### src/rtl/run_mon_pkg.sv
// Shared types and channel indices for the CPU run-control monitor.
// Imported by cpu_run_monitor and event_counter.
package run_mon_pkg;

   typedef enum logic [1:0] {
      RUN  = 2'd0,
      HALT = 2'd1,
      STEP = 2'd2
   } run_state_t;

   localparam int CH_DATA    = 0;
   localparam int CH_EV_BASE = 1;

endpackage

### src/rtl/event_counter.sv
// Single event counter: clear dominates, counts inc while en; wraps, or saturates under RUN_MON_SAT_EN.
// Latency: count visible the cycle after the event. No backpressure.
module event_counter #(
   parameter int W = 32
) (
   input  logic         clk,
   input  logic         rst,
   input  logic         en,
   input  logic         inc,
   input  logic         clr,
   output logic [W-1:0] cnt
);

   always_ff @(posedge clk or negedge rst) begin
      if (!rst) begin
         cnt <= '0;
      end else if (clr) begin
         cnt <= '0;
      end else if (en && inc) begin
`ifdef RUN_MON_SAT_EN
         if (cnt != {W{1'b1}}) begin
            cnt <= cnt + 1'b1;
         end
`else
         cnt <= cnt + 1'b1;
`endif
      end
   end

endmodule

### src/rtl/cpu_run_monitor.sv
// Run/halt/step control of the core clock-enable, per-event counters and a registered LED mux.
// Latency: state and led_data update one cycle after inputs. No backpressure. Counter mode set by RUN_MON_SAT_EN.
module cpu_run_monitor
   import run_mon_pkg::*;
#(
   parameter int DATA_W = 32,
   parameter int NUM_CH = 3,
   parameter int SEL_W  = 2
) (
   input  logic              clk,
   input  logic              rst,
   input  logic              go,
   input  logic              step,
   input  logic              halt_req,
   input  logic              clr,
   input  logic [NUM_CH-1:0] ev,
   input  logic [DATA_W-1:0] cpu_data,
   input  logic [SEL_W-1:0]  select,
   output logic              cpu_en,
   output logic              halted,
   output logic [DATA_W-1:0] led_data
);

   run_state_t        state_q;
   run_state_t        state_d;
   logic              go_q;
   logic              step_q;
   logic              go_rise;
   logic              step_rise;
   logic [DATA_W-1:0] cnt [NUM_CH];
   logic [DATA_W-1:0] led_d;

   // Edge registers clear to 0, so a level already high after reset reads as a rising edge.
   assign go_rise   = go & ~go_q;
   assign step_rise = step & ~step_q;

   always_ff @(posedge clk or negedge rst) begin
      if (!rst) begin
         state_q  <= RUN;
         go_q     <= 1'b0;
         step_q   <= 1'b0;
         led_data <= '0;
      end else begin
         state_q  <= state_d;
         go_q     <= go;
         step_q   <= step;
         led_data <= led_d;
      end
   end

   always_comb begin
      state_d = state_q;
      case (state_q)
         RUN: begin
            if (halt_req) begin
               state_d = HALT;
            end
         end
         HALT: begin
            if (go_rise) begin
               state_d = RUN;
            end else if (step_rise) begin
               state_d = STEP;
            end
         end
         STEP:    state_d = HALT;
         default: state_d = RUN;
      endcase
   end

   assign cpu_en = (state_q == RUN) || (state_q == STEP);
   assign halted = (state_q == HALT);

   for (genvar i = 0; i < NUM_CH; i++) begin : g_cnt
      event_counter #(
         .W(DATA_W)
      ) u_cnt (
         .clk (clk),
         .rst (rst),
         .en  (cpu_en),
         .inc (ev[i]),
         .clr (clr),
         .cnt (cnt[i])
      );
   end

   // Any select beyond the last counter falls through to zero.
   always_comb begin
      led_d = '0;
      if (select == SEL_W'(CH_DATA)) begin
         led_d = cpu_data;
      end
      for (int i = 0; i < NUM_CH; i++) begin
         if (select == SEL_W'(i + CH_EV_BASE)) begin
            led_d = cnt[i];
         end
      end
   end

endmodule
### config.mk
export PLATFORM = ihp-sg13g2
export DESIGN_NAME = cpu_run_monitor
export DESIGN_NICKNAME = d
export VERILOG_FILES = /design/src/rtl/run_mon_pkg.sv /design/src/rtl/event_counter.sv /design/src/rtl/cpu_run_monitor.sv
export SDC_FILE = /design/constraint.sdc
export NUM_CORES = 1
export LEC_CHECK = 0
export BUFFER_PORTS_ARGS = -buffer_cell sg13g2_buf_2
export CAP_MARGIN = 20
export CORE_MARGIN = 30
export CORE_UTILIZATION = 55
export DETAILED_ROUTE_END_ITERATION = 12
export PLACE_DENSITY = 0.75
export SLEW_MARGIN = 20
export SYNTH_ARGS = -nofsm -noshare
export SYNTH_HDL_FRONTEND = slang
export SYNTH_SLANG_ARGS = --single-unit
### constraint.sdc
create_clock -name clk -period 2.15 [get_ports clk]
set_input_delay 0.43 -clock clk [delete_from_list [all_inputs] [get_ports clk]]
set_output_delay 0.43 -clock clk [all_outputs]
set_load 0.05 [all_outputs]
==> results by group, run 1 <==
Hold path
  – Worst Hold End: go_q
  – Hold WC Path Type: primary input to flip-flop
  – Hold Crit Depth: 1
  – HP Start: go

Yosys
  – Ranking of synthesized cells by area: dfrbpq_1 54%, mux4_1 10%, xor2_1 7.2%
  – Synth warn: 1
  – Synth top area share: 54.2%
  – Distinct cell type count after synthesis: 27
  – Syn Nets: 634
  – Register area share after synthesis: 54.2%
  – Flip-flop and latch count after synthesis: 132
  – Synth Flop Type: dfrbpq_1
  – Syn Inst Count: 591
  – Synth Cell Area: 0.0119 mm^2
  – Syn_area_per_cell: 20.2 um^2
  – Yosys top cell by area: dfrbpq_1

Setup path
  – CP Data Arrival Time: 1.96 ns
  – Startpoint types: flip-flop
  – Worst Path Required: 2.39 ns
  – Worst-path cell chain: nand4_1 > nor4_2 > nand3_1 > buf_1 > or3_1 > a21oi_1
  – Crit path buf inv count: 1
  – Worst r2r src: g_cnt[0].u_cnt.cnt[12]
  – R2R Setup Slk: 0.43 ns
  – Top delay family on crit path: simple AND/OR/NAND/NOR gates
  – Type of destination of the critical path: flip-flop
  – Slowest CP cell: nor4_2
  – Crit-path max cell delay: 0.39 ns
  – Cells on worst reg2reg path: 6
  – Maximum fanout along the worst path: 8
  – Critical R2R Capture: g_cnt[0].u_cnt.cnt[31]
  – Crit path kind: flip-flop to flip-flop

Pwr
  – Pwr dens: 479 mW/mm^2
  – Leakage power: 528 nW
  – VDD IR max: 7.49 mV

Clock tree
  – Post-CTS Resized: 0
  – Clock latency on the worst-skew pair: 0.37 ns
  – Clock buffer depth: 3
  – H-tree Lvls: 5
  – Root buffer cell: buf_8
  – Cts hold-fix bufs: 0
  – Clock slew at reported path FFs: 0.02 ns
  – Post-CTS Setup Inserts: 0
  – Num CTS Buffers: 49
  – CTS tree: done
  – # clock sinks: 132

Routing
  – Initial DRC Count: 323
  – WL/cell: 31.3 um
  – Routed Antenna Nets: 0
  – Vias per std cell: 6.45
  – Vias: 4815
  – TritonRoute pass-1 iters: 4
  – Detailed-route wire length: 23400 um
  – DRC Markers: 0

Timing
  – Hold Fails Final Rpt: 0
  – Post-route clock period utilization: 79.9%
  – Clock skew: 0.0133 ns
  – Crit path time final: 1.72 ns
  – Final Slew Violations: 0
  – Max-fanout violation count: 1
  – RSZ-0062 raised after global routing: no
  – Slew @ Worst Pin: 0.492 ns
  – Final setup violation count: 0
  – Setup TNS: 0 ns
  – Worst slew margin: 80.4%
  – Fmax: 0.582 GHz

Finish
  – Nets: 787
  – Area grow syn2layout: 20.0%
  – Ratio of cells with drive above 1 in the final layout: 18.1%
  – Final Cell Area: 0.0143 mm^2
  – Diode count: 0
  – Core Util, Final: 67.8%

Global routing
  – Global-route wire length before repair: 35800 um
  – Grt Metal3 use: 10.9%
  – Initial antenna violation count: 0
  – Metal4 Resource Use GR: 0.216%
  – Vias in the first global route: 5023
  – Gr usage total: 7.37%
  – Metal2 GRT Util: 19.3%
  – Top Usage Layer GRT: Metal2
  – Total grt overflow: 0
  – Largest net degree at the start of global routing: 17

Die
  – Well Taps: 0
  – Die width: 207 um
  – Die H: 207 um
  – Num ports: 77
  – Core area: 0.0211 mm^2
  – Initial Utilization: 56.5%
  – Rows: 38
  – DIE AREA: 0.0429 mm^2

Place
  – Hpwl dp: 17900 um
  – Cell Area, Placed: 0.0128 mm^2
  – Routability cong.: 0.524
  – PortBufs: 76

Job
  – Max-cap violations: 0

Outcome
  – Failing checks: max-fanout violations
  – Status: complete, but fails checks
## per-stage QoR
step	total power, W	hold WS, ns	std cells	setup slack, ns
global placement	0.00378	0.298	693	0.424
floorplan	0.00365	0.288	591	0.770
CTS	0.00687	0.151	746	0.452
finish	0.00685	0.165	746	0.432
detailed placement	0.00378	0.306	693	0.365
global route	0.00701	0.142	746	0.342
## cell families (layout without fill, tap and decap cells)
logic type / Yosys count / after routing / share of synthesized area, %
xor gates and xnor gates: 79 / 79 / 9.62
buffers and inverters: 54 / 209 / 3.36
and+or+nand+nor: 264 / 264 / 20.1
muxes: 34 / 34 / 10.5
AOI/OAI and AO/OA: 28 / 28 / 2.13
DFF: 132 / 132 / 54.2
## per-layer routing
layer / vias up / share of wire (%) / wire [um]
Metal5: - / 0 / 0
Metal4: 0 / 2.4 / 560
Metal3: 90 / 41 / 9650
Metal2: 2221 / 56 / 13200
Metal1: 2504 / - / -
## state kept, by name (all words and copies together) (netlist names)
signal	flops
led_data	32
go_q	1
step_q	1
state_q	2
g_cnt.u_cnt.cnt	96
## Yosys cell counts (all sizes together), types with 10 or more instances
library cell	count
inv	12
nand4	33
or3	10
a21oi	11
xnor2	20
o21ai	17
mux4	32
nor2	93
nand3	36
dfrbpq	132
nand2	37
xor2	59
buf	42
and2	12
## power by group
group	internal, W	switching (W)	total, W
sequential	0.00339	0.0000262	0.00342
combinational	0.000143	0.000195	0.000337
clock	0.00221	0.000883	0.00309
## worst max path at each step
stage                            from                     end  cells past startpoint  slack [ns]
2_1_floorplan                   ev[1]  g_cnt[1].u_cnt.cnt[23]                      8        0.77
3_3_place_gp                    ev[2]  g_cnt[2].u_cnt.cnt[23]                      7        0.42
3_5_place_dp                    ev[2]  g_cnt[2].u_cnt.cnt[30]                      6        0.37
4_1_cts        g_cnt[0].u_cnt.cnt[12]  g_cnt[0].u_cnt.cnt[31]                      6        0.45
5_1_grt        g_cnt[0].u_cnt.cnt[12]  g_cnt[0].u_cnt.cnt[31]                      6        0.34
6_report       g_cnt[0].u_cnt.cnt[12]  g_cnt[0].u_cnt.cnt[31]                      6        0.43
## cells in the final DEF, fill, tap and decap left out, types with 5 or more instances in the layout
cell	instances
a21oi_1	11
and2_1	12
buf_1	64
buf_16	16
buf_2	80
buf_8	33
dfrbpq_1	132
inv_1	16
mux4_1	32
nand2_1	37
nand3_1	36
nand3b_1	5
nand4_1	33
nor2_1	93
nor2b_1	8
nor3_1	5
o21ai_1	17
or3_1	10
xnor2_1	20
xor2_1	59
## layout make-up
class	count	area [um^2]
clock buffers	49	1500
fillers	948	6790
clock inverters	4	21.8
multi-input cells	405	5050
repair buffers	144	1190
flip-flops and latches	132	6470
inverters	12	65.3
No activity file was read; power rests on OpenSTA's default activity.
==> inputs of run 2 (changes only) <==
==> constraint.sdc (replaced) <==
create_clock -name clk -period 1.7 [get_ports clk]
set_input_delay 0.34 -clock clk [delete_from_list [all_inputs] [get_ports clk]]
set_output_delay 0.34 -clock clk [all_outputs]
set_load 0.05 [all_outputs]
==> run 2 against run 1 <==
  * First-iteration DRC count down 19%
  * The run still ends with max-fanout violations unresolved
  * Global-route usage unchanged
  * Sequential cell count stayed put
  * Die area did not move
  * Non-clock buffer count is 6 higher
  * Largest power group unchanged
==> results by group, run 2 (synthesized netlist as in run 1, its figures left out) <==
Finish
  – Nets: 793
  – Core Util, Final: 68.1%
  – Ratio of cells with drive above 1 in the final layout: 18.8%
  – Top flop regs: g_cnt.u_cnt.cnt: 96 flops, led_data: 32 flops, state_q: 2 flops
  – Area grow syn2layout: 20.5%
  – Most common cell after layout, fill and taps aside: dfrbpq_1
  – Final Cell Area: 0.0144 mm^2
  – Diode count: 0
  – Fillers: 926
  – Most frequent cells in the layout: 132 x dfrbpq_1, 93 x nor2_1, 85 x buf_2
  – Largest reg by FF count: g_cnt.u_cnt.cnt
  – Largest register FFs: 96

Global routing
  – Global-route wire length before repair: 35600 um
  – Largest net degree at the start of global routing: 17
  – Gr usage total: 7.37%
  – Initial antenna violation count: 0
  – Total grt overflow: 0
  – Vias in the first global route: 5065

Timing
  – Final Slew Violations: 0
  – Final WS setup: 0.174 ns
  – Crit path time final: 1.53 ns
  – Max-fanout violation count: 1
  – Hold Fails Final Rpt: 0
  – Final setup violation count: 0
  – Slew @ Worst Pin: 0.431 ns
  – Clock skew: 0.00757 ns
  – Worst slew margin: 82.8%
  – Fmax: 0.655 GHz
  – Post-route clock period utilization: 89.8%
  – RSZ-0062 raised after global routing: no
  – Setup TNS: 0 ns

Setup path
  – R2R Setup Slk: 0.17 ns
  – Startpoint types: flip-flop
  – CP Data Arrival Time: 1.77 ns
  – Crit-path max cell delay: 0.25 ns
  – Worst-path cell chain: nand4_1 > nor3_1 > buf_1 > buf_1 > nand4_1 > xnor2_1 > nor2_1
  – Maximum fanout along the worst path: 8
  – Worst Path Required: 1.94 ns
  – Type of destination of the critical path: flip-flop
  – Crit path kind: flip-flop to flip-flop
  – Slowest CP cell: nand4_1

Routing
  – Routed Antenna Nets: 0
  – Detailed-route wire length: 23400 um
  – Vias per std cell: 6.55
  – TritonRoute pass-1 iters: 4
  – DRC Markers: 0
  – WL/cell: 31.2 um
  – Vias: 4928
  – Initial DRC Count: 263

Die
  – DIE AREA: 0.0429 mm^2
  – Initial Utilization: 56.5%
  – Die width: 207 um
  – Well Taps: 0
  – Die H: 207 um
  – Rows: 38
  – Num ports: 77
  – Core area: 0.0211 mm^2

Clock tree
  – Clock slew at reported path FFs: 0.03 ns
  – Cts hold-fix bufs: 0
  – Post-CTS Resized: 0
  – CTS tree: done
  – Clock buffer depth: 3
  – Num CTS Buffers: 49
  – Root buffer cell: buf_8
  – H-tree Lvls: 5
  – # clock sinks: 132
  – Post-CTS Setup Inserts: 0
  – Clock latency on the worst-skew pair: 0.37 ns

Hold path
  – Hold WC Path Type: primary input to flip-flop

Place
  – PortBufs: 76
  – Setup WS pre-CTS: 0.151 ns
  – Routability cong.: 0.515
  – Cell Area, Placed: 0.0128 mm^2
  – Hpwl dp: 18000 um

Outcome
  – Status: complete, but fails checks
  – Failing checks: max-fanout violations

Pwr
  – Leakage power: 528 nW
  – Pwr dens: 603 mW/mm^2
  – VDD IR max: 7.55 mV

Job
  – Max-cap violations: 0
[run 2: cell types whose count changed in the layout (fill, tap and decap cells not counted)]
cell / previous run / this run
buf_2: 80 / 85
buf_4: 0 / 1
[run 2: where the power goes]
part / total (W) / switching, W / internal [W]
Sequential: 0.00432 / 0.0000325 / 0.00429
Clock: 0.00391 / 0.00112 / 0.00279
Combinational: 0.000426 / 0.000244 / 0.000181
[run 2: path summary, 6_finish.rpt]
check | to | startpoint | depth (start not counted)
setup / recovery | g_cnt[2].u_cnt.cnt[24] | g_cnt[2].u_cnt.cnt[11] | 7
hold / removal | step_q | step | 1
setup reg to reg | g_cnt[2].u_cnt.cnt[24] | g_cnt[2].u_cnt.cnt[11] | 7
hold reg to reg | state_q[1] | step_q | 2
max in group asynchronous | led_data[14] | rst | 3
min in group asynchronous | g_cnt[0].u_cnt.cnt[22] | rst | 2
[run 2: area by class of cell]
class,count,area (um^2),area share [%]
Multi-Input combinational cell,405,5050,35.2
Clock buffer,49,1500,10.5
Clock inverter,4,21.8,0.152
Inverter,12,65.3,0.455
Sequential cell,132,6470,45.0
Timing Repair Buffer,150,1250,8.70
[run 2: critical path, delay by kind of cell, from the launching register on]
kind / cells / cell delay, ns
flip-flops: 1 / 0.22
XOR/XNOR: 1 / 0.14
buffers and inverters: 2 / 0.34
AND/OR/NAND/NOR: 4 / 0.69
[run 2: stage by stage]
step	std cells	power, W	hold slack, ns
after detailed placement	699	0.00479	0.315
after global placement	699	0.00478	0.303
after floorplan	591	0.00462	0.288
final	752	0.00866	0.0670
after global routing	752	0.00887	0.0390
after CTS	752	0.00869	0.0484
[run 2: layer usage]
metal,track usage (%),vias up,routed length [um]
Metal2,19.3,2291,12900
Metal4,0.309,2,948
Metal3,10.8,108,9580
Metal1,-,2527,-
Metal5,0,-,0
